File: src/rtl/best_arr_sender.sv
`default_nettype none
// ============================================================================
// Module      : best_arr_sender
// Description : Streams best indices then split best distances from the
//               result SRAMs to the host pad FIFO in blocked pixel order.
// Revision    : 1.0 - initial release
// ============================================================================
module best_arr_sender #(
    parameter  int DATA_WIDTH = 11,
    parameter  int ROW_SIZE   = 32,
    parameter  int COL_SIZE   = 16,
    parameter  int BLOCKING   = 4,
    parameter  int FIFO_DEPTH = 4,
    localparam int NUM_QUERYS = ROW_SIZE * COL_SIZE,
    localparam int AW         = $clog2(NUM_QUERYS)
) (
    input  logic                    clk,
    input  logic                    rst,
    input  logic                    send_best_arr,
    output logic                    send_done,
    output logic                    busy,
    output logic                    idx_rd_en,
    output logic [AW-1:0]           idx_rd_addr,
    input  logic [DATA_WIDTH-1:0]   idx_rd_data,
    output logic                    dist_rd_en,
    output logic [AW-1:0]           dist_rd_addr,
    input  logic [2*DATA_WIDTH-1:0] dist_rd_data,
    input  logic                    out_fifo_deq,
    output logic [DATA_WIDTH-1:0]   out_fifo_rdata,
    output logic                    out_fifo_rempty_n
);

    localparam int XN   = ROW_SIZE / 2 / BLOCKING;
    localparam int XI_W = $clog2(BLOCKING + 1);
    localparam int X_W  = $clog2(XN + 1);
    localparam int Y_W  = $clog2(COL_SIZE + 1);
    localparam int PW   = $clog2(FIFO_DEPTH);
    localparam int CW   = $clog2(FIFO_DEPTH + 1);
    localparam int SW   = CW + 2;

    typedef enum logic [1:0] {S_IDLE, S_IDX, S_DIST, S_DRAIN} state_t;

    state_t                  r_state, w_state_nxt;
    logic                    r_px;
    logic [X_W-1:0]          r_x;
    logic [Y_W-1:0]          r_y;
    logic [XI_W-1:0]         r_xi;
    logic                    r_idx_vld, r_dist_vld, r_hi_vld;
    logic [DATA_WIDTH-1:0]   r_hi;
    logic [DATA_WIDTH-1:0]   r_mem [FIFO_DEPTH];
    logic [PW-1:0]           r_wr_ptr, r_rd_ptr;
    logic [CW-1:0]           r_count;

    logic                    w_xi_last, w_y_last, w_x_last, w_last;
    logic [AW-1:0]           w_addr;
    logic [SW-1:0]           w_used;
    logic                    w_idx_ok, w_dist_ok, w_issue, w_idle_pipe;
    logic                    w_enq, w_deq;
    logic [DATA_WIDTH-1:0]   w_enq_data;

    assign w_xi_last = (r_xi == XI_W'(BLOCKING - 1));
    assign w_y_last  = (r_y  == Y_W'(COL_SIZE - 1));
    assign w_x_last  = (r_x  == X_W'(XN - 1));
    assign w_last    = r_px && w_x_last && w_y_last && w_xi_last;

    assign w_addr = AW'(r_px) * AW'(ROW_SIZE / 2) + AW'(r_y) * AW'(ROW_SIZE)
                  + AW'(r_x) * AW'(BLOCKING) + AW'(r_xi);
    assign idx_rd_addr  = w_addr;
    assign dist_rd_addr = w_addr;

    // Words already owed to the FIFO: returning read data plus the held upper half.
    assign w_used    = SW'(r_count) + SW'(r_idx_vld) + SW'({r_dist_vld, 1'b0}) + SW'(r_hi_vld);
    assign w_idx_ok  = (w_used + SW'(1)) <= SW'(FIFO_DEPTH);
    // Back-to-back dist reads would collide with the upper-half enqueue slot.
    assign w_dist_ok = ((w_used + SW'(2)) <= SW'(FIFO_DEPTH)) && !r_dist_vld;
    assign w_idle_pipe = (r_count == '0) && !r_idx_vld && !r_dist_vld && !r_hi_vld;
    assign w_issue   = idx_rd_en || dist_rd_en;
    assign busy      = (r_state != S_IDLE);

    always_comb begin
        w_state_nxt = r_state;
        idx_rd_en   = 1'b0;
        dist_rd_en  = 1'b0;
        send_done   = 1'b0;
        case (r_state)
            S_IDLE:  if (send_best_arr) w_state_nxt = S_IDX;
            S_IDX: begin
                idx_rd_en = w_idx_ok;
                if (w_idx_ok && w_last) w_state_nxt = S_DIST;
            end
            S_DIST: begin
                dist_rd_en = w_dist_ok;
                if (w_dist_ok && w_last) w_state_nxt = S_DRAIN;
            end
            S_DRAIN: begin
                if (w_idle_pipe) begin
                    send_done   = 1'b1;
                    w_state_nxt = S_IDLE;
                end
            end
            default: w_state_nxt = S_IDLE;
        endcase
        if (rst) begin
            idx_rd_en  = 1'b0;
            dist_rd_en = 1'b0;
            send_done  = 1'b0;
        end
    end

    always_ff @(posedge clk) begin
        if (rst) begin
            r_state    <= S_IDLE;
            r_px       <= 1'b0;
            r_x        <= '0;
            r_y        <= '0;
            r_xi       <= '0;
            r_idx_vld  <= 1'b0;
            r_dist_vld <= 1'b0;
            r_hi_vld   <= 1'b0;
            r_hi       <= '0;
        end else begin
            r_state    <= w_state_nxt;
            r_idx_vld  <= idx_rd_en;
            r_dist_vld <= dist_rd_en;
            r_hi_vld   <= r_dist_vld;
            if (r_dist_vld) r_hi <= dist_rd_data[2*DATA_WIDTH-1:DATA_WIDTH];
            if (w_issue) begin
                r_xi <= w_xi_last ? '0 : r_xi + XI_W'(1);
                if (w_xi_last) begin
                    r_y <= w_y_last ? '0 : r_y + Y_W'(1);
                    if (w_y_last) begin
                        r_x <= w_x_last ? '0 : r_x + X_W'(1);
                        if (w_x_last) r_px <= ~r_px;
                    end
                end
            end
        end
    end

    assign w_enq      = r_idx_vld || r_dist_vld || r_hi_vld;
    assign w_enq_data = r_idx_vld  ? idx_rd_data :
                        r_dist_vld ? dist_rd_data[DATA_WIDTH-1:0] : r_hi;
    assign w_deq      = out_fifo_deq && (r_count != '0);

    always_ff @(posedge clk) begin
        if (rst) begin
            r_wr_ptr <= '0;
            r_rd_ptr <= '0;
            r_count  <= '0;
            for (int i = 0; i < FIFO_DEPTH; i++) r_mem[i] <= '0;
        end else begin
            if (w_enq) begin
                r_mem[r_wr_ptr] <= w_enq_data;
                r_wr_ptr        <= r_wr_ptr + PW'(1);
            end
            if (w_deq) r_rd_ptr <= r_rd_ptr + PW'(1);
            case ({w_enq, w_deq})
                2'b10:   r_count <= r_count + CW'(1);
                2'b01:   r_count <= r_count - CW'(1);
                default: r_count <= r_count;
            endcase
        end
    end

    assign out_fifo_rdata    = r_mem[r_rd_ptr];
    assign out_fifo_rempty_n = (r_count != '0);

endmodule
`default_nettype wire

File: config.mk
export PLATFORM = asap7
export DESIGN_NAME = best_arr_sender
export DESIGN_NICKNAME = d
export VERILOG_FILES = /design/src/rtl/best_arr_sender.sv
export SDC_FILE = /design/constraint.sdc
export NUM_CORES = 1
export LEC_CHECK = 0
export BUFFER_PORTS_ARGS = -buffer_cell BUFx2_ASAP7_75t_R
export CORE_ASPECT_RATIO = 1.25
export CORE_MARGIN = 1
export CORE_UTILIZATION = 25
export CORNER = TC
export CTS_BUF_LIST = BUFx2_ASAP7_75t_R
export DETAILED_ROUTE_END_ITERATION = 12
export PLACE_DENSITY_LB_ADDON = 0.08
export SLEW_MARGIN = 20
export SYNTH_ARGS = -nofsm -noshare
export SYNTH_HDL_FRONTEND = slang
export SYNTH_SLANG_ARGS = --single-unit
export TNS_END_PERCENT = 5
File: constraint.sdc
# times in ps, capacitances in fF
create_clock -name clk -period 570 [get_ports clk]
set_input_delay 57 -clock clk [delete_from_list [all_inputs] [get_ports clk]]
set_output_delay 57 -clock clk [all_outputs]
set_load 0.5 [all_outputs]
==> flow_summary.json, run 1 <==
{
  "syn_inst": 493,
  "initialDrtViolationCount": 79,
  "pin_count": 71,
  "p_per_area_nw_per_um2": 6812,
  "syn-cell-area_um2": 62.04,
  "synth_top_area_share_pct": 38.07,
  "cp-start-kind": "flip-flop",
  "critPathMaxFanout": 13,
  "clk_latency_ps": 69,
  "syn_avg_cell_area_um2": 0.1258,
  "placementRows": 64,
  "multi_input_area_um2": 32.16,
  "clock_sinks": 81,
  "io_buffers": 70,
  "hold_buffers": 0,
  "synth.top_cells.by_area": "DFFHQNx1, OA21x2, OAI21x1, AO21x1, OA211x2",
  "synth_top_area_cell": "DFFHQNx1",
  "numCtsBuffers": 9,
  "routed_wirelength_mm": 1.388,
  "dpl_cell_area_um2": 66.75,
  "hold_viol": 0,
  "p_total_uw": 466.9,
  "synthToLayoutAreaGrowth_pct": 10.48,
  "fin_ws_ps": 107.3,
  "tightest_slew_ps": 229.9,
  "routed_via_density": 6.274,
  "tritoncts": "done",
  "synth-main-ff-cell": "DFFHQNx1",
  "clock.fmax_ghz": 2.161,
  "grt_pass1_vias": 4113,
  "cellLeakagePower_uw": 0.06853,
  "gp_congestion": 0.5194,
  "ff_latch_area_um2": 23.62,
  "ys_seq_area_share_pct": 38.07,
  "synthArstFlopShare_pct": 0,
  "post_cts_resized": 0,
  "fill_cells": 1151,
  "routedWlPerCell_um": 2.100,
  "grt_first_pass_wirelength_mm": 2.142,
  "drtPass1Iterations": 3,
  "hold_path.class": "in2reg",
  "crit_type": "reg2out",
  "layout.nets": 567,
  "track_usage_pct": 5.441,
  "drc_errors": 0,
  "drv_slew": 0,
  "outcome": "finished clean",
  "post-place-ws_ps": 170.2,
  "start_util_pct": 25.57,
  "die_x_um": 16.09,
  "period_share_pct": 81.18,
  "clock_path_buffers": 2,
  "n_antenna_cell": 0,
  "hpwl_mm": 1.003,
  "cap_viol_max_count": 0,
  "ys_warn_count": 1,
  "htree_levels": 3,
  "finalSetupViolations": 0,
  "yosys.cell_types.count": 30,
  "synthesis.nets": 532,
  "max-slew-margin-rel_pct": 28.15,
  "die_area_um2": 315.5,
  "postCtsSetupBuffers": 0,
  "fin_tns_setup_ps": 0,
  "coreArea_um2": 242.6,
  "arrival_ps": 406,
  "clock_skew_ps": 6.135,
  "cp_data_required_time_ps": 513,
  "rr_startpoint": "r_idx_vld",
  "startpoint": "r_idx_vld",
  "die_y_um": 19.61,
  "synth-seq-cells": 81,
  "ant_nets": 0,
  "drive_gt1_share_pct": 42.59,
  "peakVddDrop_mv": 1.208,
  "finalCriticalPeriod_ps": 462.7,
  "cts-root-buf": "BUFx2",
  "final_area_um2": 68.54,
  "via_count": 4147,
  "dp.cells": 641,
  "path_clk_slew_ps": 43,
  "end_kind": "primary output",
  "finalNonFillerCells": 661,
  "hold_start": "dist_rd_data[12]",
  "rsz0062_at_grt": "no",
  "synth_common_cells": "DFFHQNx1, OA21x2, BUFx2, INVx1, OAI21x1",
  "grt_max_degree": 45,
  "grt.overflow.total": 0,
  "synth_most_common_cell": "DFFHQNx1"
}
==> sequential cells by signal, indices dropped and copies added, names as in the netlist, named ones only <==
name	cells
r_count	3
r_dist_vld	1
r_hi	11
r_hi_vld	1
r_idx_vld	1
r_mem	44
r_px	1
r_rd_ptr	2
r_state	2
r_wr_ptr	2
r_x	3
r_xi	3
r_y	5
==> cell usage in the layout, fill, tap and decap left out, types with 5 or more instances in the layout <==
master,synthesis,routed
OA21x2,51,51
OAI21x1,40,40
INVx1,40,40
AOI21x1,5,5
XNOR2x2,5,5
BUFx2,41,79
DFFHQNx1,81,81
AO21x1,36,36
NAND2x1,19,19
OR2x2,5,5
OA211x2,27,27
AND2x2,32,32
NOR2x1,34,34
AND3x1,19,19
OR3x1,16,16
==> power by group <==
group / switching, µW / internal, µW / leakage, µW
Combinational: 69.6 / 81.4 / 0.0495
Clock: 63.9 / 21.6 / 0.00123
Sequential: 23.1 / 207 / 0.0178
==> per-stage QoR <==
| stage | hold slack (ps) | utilization (%) |
|---|---|---|
| floorplan | 64.97 | - |
| global placement | 67.12 | 27.51 |
| detailed placement | 67.06 | 27.51 |
| CTS | 16.31 | 28.01 |
| global route | 12.66 | 28.25 |
| finish | 21.47 | 28.25 |
==> worst max-delay path, cell delays in order, from the launching register on <==
cell and delay (ps):
DFFHQNx1 90, INVx1 71, FAx1 62, AO21x1 26, AND4x2 45, AND2x2 25, BUFx2 17
==> layout make-up <==
type                            instances  area share (%)
Clock buffer                            9          0.9572
Tap cell                              128           5.446
Timing Repair Buffer                   77           8.679
Inverter                               42           2.723
Multi-Input combinational cell        317           46.93
Sequential cell                        81           34.46
Clock inverter                          7          0.8083
==> layer usage <==
metal  wire length, µm  vias to the layer above  GRT usage [%]  part of all wire [%]
M1                   -                     1714              -                     -
M2                 555                     2240          11.04                    40
M3                 689                      149          11.36                    50
M4                  85                       44          1.865                   6.1
M5                  58                        0          2.137                   4.2
M6                   0                        0              0                     0
M7                   0                        -              0                     0
==> cell families (layout without fill, tap and decap cells) <==
group	Yosys count	count (layout)	share of synthesized area, %
compound gates	161	161	27.57
xor+xnor	9	9	2.327
fa+ha+maj	3	3	0.8696
buf+inv	95	135	10.08
flops	81	81	38.07
simple gates	144	144	21.08
==> worst paths after layout <==
check,end,slack [ps],cells after the start
max,dist_rd_en,107,6
min,r_hi[1],21,3
max reg2reg,r_x[1],169,7
min reg2reg,r_mem[0][7],64,2
Power figures use the tool's default switching activity.
==> run 2: changes to the inputs <==
==> constraint.sdc (replaced) <==
# times in ps, capacitances in fF
create_clock -name clk -period 460 [get_ports clk]
set_input_delay 46 -clock clk [delete_from_list [all_inputs] [get_ports clk]]
set_output_delay 46 -clock clk [all_outputs]
set_load 0.5 [all_outputs]
==> run 2 against run 1 <==
  * Routed wire length increased by 0.58%
  * Clock power increased by 33%
  * Largest power group unchanged
  * Worst setup slack got worse by 57 ps
  * Non-clock buffer count unchanged
  * Utilization about the same
  * Register-to-register slack got worse by 67 ps
  * Total power increased by 25%
  * Cell area decreased by 0.17%
  * Critical path depth increased by 1
==> flow_summary.json, run 2 (synthesis gave the netlist of run 1 again) <==
{
  "tightest_slew_ps": 145.1,
  "final_common_cell": "DFFHQNx1",
  "clock_path_buffers": 2,
  "pin_count": 71,
  "cellLeakagePower_uw": 0.06794,
  "p_clk_share_pct": 19.4,
  "p_per_area_nw_per_um2": 8553,
  "die_x_um": 16.09,
  "drive_gt1_share_pct": 42.59,
  "numCtsBuffers": 9,
  "io_buffers": 70,
  "m4_length_um": 83,
  "coreArea_um2": 242.6,
  "grt_first_pass_wirelength_mm": 2.144,
  "routedWlPerCell_um": 2.112,
  "die_area_um2": 315.5,
  "switching_share_pct": 34.20,
  "drv_slew": 0,
  "crit_type": "reg2out",
  "multi_input_area_um2": 32.16,
  "cp_data_required_time_ps": 414,
  "synthToLayoutAreaGrowth_pct": 10.29,
  "p_int_uw": 385.0,
  "end_kind": "primary output",
  "cts-root-buf": "BUFx2",
  "drc_errors": 0,
  "peakVddDrop_mv": 1.481,
  "postCtsSetupBuffers": 0,
  "rsz0062_at_grt": "no",
  "wl_m2_um": 553,
  "finalSetupViolations": 0,
  "cp-start-kind": "flip-flop",
  "clock_skew_ps": 7.337,
  "n_antenna_cell": 0,
  "period_share_pct": 89.12,
  "p_sw_uw": 200.1,
  "routed_wirelength_mm": 1.396,
  "wl_m3_um": 714,
  "track_usage_pct": 5.476,
  "clock.fmax_ghz": 2.439,
  "gp_congestion": 0.5239,
  "clock_sinks": 81,
  "tritoncts": "done",
  "seqPwrFrac_pct": 48.5,
  "fin_tns_setup_ps": 0,
  "hpwl_mm": 1.008,
  "largestRegisters": "r_mem x44, r_hi x11, r_y x5",
  "arrival_ps": 364,
  "htree_levels": 3,
  "outcome": "finished clean",
  "path_clk_slew_ps": 46,
  "top_register": "r_mem",
  "max-slew-margin-rel_pct": 54.67,
  "ff_latch_area_um2": 23.62,
  "placementRows": 64,
  "final_cell_mix": "DFFHQNx1, BUFx2, OA21x2",
  "cap_viol_max_count": 0,
  "grt_pass1_vias": 4065,
  "start_util_pct": 25.57,
  "hold_viol": 0,
  "grt.overflow.total": 0,
  "routed_via_density": 6.362,
  "layout.nets": 567,
  "path_cells": "OR3x1 -> INVx1 -> FAx1 -> OR3x1 -> OR2x2 -> XOR2x2 -> BUFx2",
  "fill_cells": 1160,
  "initialDrtViolationCount": 88,
  "via_count": 4205,
  "grt_max_degree": 45,
  "pwr-share-comb_pct": 32.0,
  "final_util_pct": 28.20,
  "largest_reg_flops": 44,
  "drtPass1Iterations": 4,
  "post_cts_resized": 0,
  "finalCriticalPeriod_ps": 410.0,
  "die_y_um": 19.61,
  "hold_buffers": 0,
  "ant_nets": 0,
  "slowest_delay_ps": 83,
  "critPathMaxFanout": 7,
  "clk_latency_ps": 71,
  "hold_path.class": "in2reg",
  "cp_slowest_cell": "DFFHQNx1",
  "path_common_cell": "OR3x1"
}
[run 2: layout make-up]
cell class                 instances  share of cell area [%]
clock inverter                     7                  0.9802
tap                              128                   5.455
sequential                        81                   34.52
multi-input combinational        317                   47.01
clock buffer                       9                  0.9589
inverter                          42                   2.727
timing repair buffer              77                   8.353
[run 2: worst paths after layout]
check / cells after the start / to / slack [ps] / startpoint
min reg2reg: 2 / r_mem[0][1] / 64 / r_mem[0][1]
min: 3 / r_hi[1] / 9 / dist_rd_data[12]
max: 7 / dist_rd_addr[8] / 50 / r_xi[2]
max reg2reg: 7 / r_x[1] / 102 / r_idx_vld
[run 2: layer usage]
layer	vias to the layer above	share of wire [%]	GRT usage, %
M1	1714	-	-
M2	2294	40	11.18
M3	151	51	11.64
M4	46	5.9	2.038
M5	0	3.2	1.638
M6	0	0	0
M7	-	0	0
[run 2: power groups by stage]
stage          Clock, µW  Sequential (µW)  Combinational, µW
3_3_place_gp           0              295                190
4_1_cts              117              285                191
3_5_place_dp           0              295                190
6_report             114              284                187
2_1_floorplan          0              285                169
5_1_grt              123              287                200
[run 2: per-stage QoR]
stage	instance area (µm²)	power, µW	hold WS (ps)	std cells	setup slack (ps)
2_1_floorplan	62.04	454.1	64.97	493	122.3
4_1_cts	68.42	592.9	3.986	661	41.69
6_report	68.42	585.2	8.859	661	50.04
3_5_place_dp	67.10	485.6	67.33	645	109.5
5_1_grt	68.42	609.5	2.057	661	28.64
3_3_place_gp	67.10	485.1	67.18	645	112.7
[run 2: critical path, delay by kind of cell (launching register included)]
family                     cells  cell delay (ps)
and+or+nand+nor                3              108
DFF                            1               83
xor gates and xnor gates       1               34
adders and majority gates      1               33
buffers and inverters          2               35
==> run 3: changes to the inputs <==
--- a/config.mk
+++ b/config.mk
@@ -8,7 +8,7 @@
 export BUFFER_PORTS_ARGS = -buffer_cell BUFx2_ASAP7_75t_R
 export CORE_ASPECT_RATIO = 1.25
 export CORE_MARGIN = 1
-export CORE_UTILIZATION = 25
+export CORE_UTILIZATION = 59
 export CORNER = TC
 export CTS_BUF_LIST = BUFx2_ASAP7_75t_R
 export DETAILED_ROUTE_END_ITERATION = 12
==> constraint.sdc (replaced) <==
# times in ps, capacitances in fF
create_clock -name clk -period 460 [get_ports clk]
set_input_delay 69 -clock clk [delete_from_list [all_inputs] [get_ports clk]]
set_output_delay 69 -clock clk [all_outputs]
set_load 0.5 [all_outputs]
==> run 3 against run 2 <==
  * Maximum frequency down 4.5%
  * Combinational power is 2% lower
  * Total power is 3.7% lower
  * Worst setup slack got worse by 19 ps
  * Cell area fell by 2.2%
  * Clock power down 16%
  * First-iteration DRC count up 44%
  * Utilization is 36 points higher
  * Sequential cell count did not move
  * Register-to-register slack improved by 12 ps
==> flow_summary.json, run 3 (synthesis gave the netlist of run 1 again) <==
{
  "outcome": "finished clean",
  "largest_reg_flops": 44,
  "finalSetupViolations": 0,
  "tightest_slew_ps": 153.5,
  "clock_sinks": 81,
  "dp.cells": 602,
  "coreArea_um2": 103.5,
  "finalCriticalPeriod_ps": 429.4,
  "numCtsBuffers": 9,
  "grt_max_degree": 45,
  "crit_type": "reg2out",
  "cp_slowest_cell": "DFFHQNx1",
  "top_register": "r_mem",
  "drc_errors": 0,
  "fin_tns_setup_ps": 0,
  "layout.nets": 568,
  "clock.fmax_ghz": 2.329,
  "r2r-end": "r_y[2]",
  "path_delay_family": "simple AND/OR/NAND/NOR gates",
  "dpl_cell_area_um2": 65.90,
  "drive_gt1_share_pct": 42.48,
  "io_buffers": 70,
  "grt_pass1_vias": 3945,
  "cp-start-kind": "flip-flop",
  "wl_m2_um": 385,
  "die_area_um2": 150.4,
  "via_count": 4210,
  "ant_nets": 0,
  "die_y_um": 13.46,
  "end_kind": "primary output",
  "start_util_pct": 59.95,
  "n_antenna_cell": 0,
  "gp_congestion": 0.5541,
  "track_usage_pct": 9.115,
  "grt_first_pass_wirelength_mm": 1.765,
  "slowest_delay_ps": 80,
  "tritoncts": "done",
  "rsz0062_at_grt": "no",
  "routed_wirelength_mm": 1.079,
  "arrival_ps": 360,
  "drv_slew": 0,
  "peakVddDrop_mv": 2.953,
  "max-slew-margin-rel_pct": 52.03,
  "r2r_slack_ps": 114,
  "cts-root-buf": "BUFx2",
  "drtPass1Iterations": 4,
  "largestRegisters": "r_mem x44, r_hi x11, r_y x5",
  "finalNonFillerCells": 616,
  "period_share_pct": 93.36,
  "hold_path.class": "in2reg",
  "p_per_area_nw_per_um2": 8417,
  "clock_skew_ps": 8.132,
  "cellLeakagePower_uw": 0.06769,
  "post_cts_resized": 0,
  "cap_viol_max_count": 0,
  "final_area_um2": 66.94,
  "hold_buffers": 0,
  "pin_count": 71,
  "synthToLayoutAreaGrowth_pct": 7.896,
  "grt.overflow.total": 0,
  "hold_path_end": "r_hi[3]",
  "path_cells": "OR3x1 -> INVx1 -> FAx1 -> OR3x1 -> OR2x2 -> XOR2x2 -> BUFx2",
  "crit_buf_inv": 2,
  "postCtsSetupBuffers": 0,
  "placementRows": 42,
  "ff2ff_path_depth": 7,
  "path_clk_slew_ps": 40,
  "hold_viol": 0,
  "routedWlPerCell_um": 1.752,
  "routed_via_density": 6.834,
  "wl_m3_um": 548,
  "initialDrtViolationCount": 127,
  "clk_latency_ps": 67,
  "holdWs_ps": 35.06,
  "hpwl_um": 795.7,
  "cp_data_required_time_ps": 391,
  "clock_path_buffers": 2,
  "m4_length_um": 102,
  "die_x_um": 11.17,
  "hold_start": "dist_rd_data[14]",
  "critPathMaxFanout": 7,
  "rr_startpoint": "r_idx_vld",
  "final_cell_mix": "DFFHQNx1, BUFx2, OA21x2",
  "hold_depth": 3,
  "path_common_cell": "OR3x1",
  "p_total_uw": 563.4,
  "htree_levels": 3
}
## run 3: layout make-up
cell class              instances  area [µm²]
fillers                       578       36.55
clock buffers                  11      0.8019
repair buffers                 78       5.803
clock inverters                 3      0.2333
well taps                      84       2.449
multi-input cells             317       32.16
flip-flops and latches         81       23.62
inverters                      42       1.866
## run 3: report_power, final
group          internal, µW  switching, µW
clock                  26.7           68.9
combinational          99.8           82.8
sequential              257           28.1
## run 3: how the worst max path moves through the flow
stage               from               to  slack (ps)  depth (start not counted)
2_1_floorplan  r_idx_vld           r_x[1]         122                          9
3_3_place_gp     r_xi[2]  dist_rd_addr[8]         112                          7
3_5_place_dp     r_xi[2]  dist_rd_addr[8]         107                          7
4_1_cts          r_xi[2]  dist_rd_addr[8]          29                          7
5_1_grt          r_xi[2]  dist_rd_addr[8]          14                          7
6_report         r_xi[2]   idx_rd_addr[8]          31                          7
## run 3: worst reg2reg max path, stage delays in order, from the launching register on
cell and delay, ps:
DFFHQNx1 88, INVx1 35, FAx1 49, AO21x1 25, AND4x2 45, OA211x2 42, OR2x2 25, AND3x2 27
## run 3: stage by stage
stage	util, %	setup WS [ps]
global placement	63.68	111.9
detailed placement	63.68	107.1
floorplan	-	122.3
finish	64.68	30.56
CTS	64.68	29.49
global route	64.68	13.77
## run 3: per-layer routing
metal  track usage (%)  up-vias  part of all wire (%)
M3               18.97      217                    51
M7                   0        -                     0
M2               18.49     2234                    36
M5               3.203        0                   4.0
M6                   0        0                     0
M1                   -     1714                     -
M4               3.770       45                   9.5
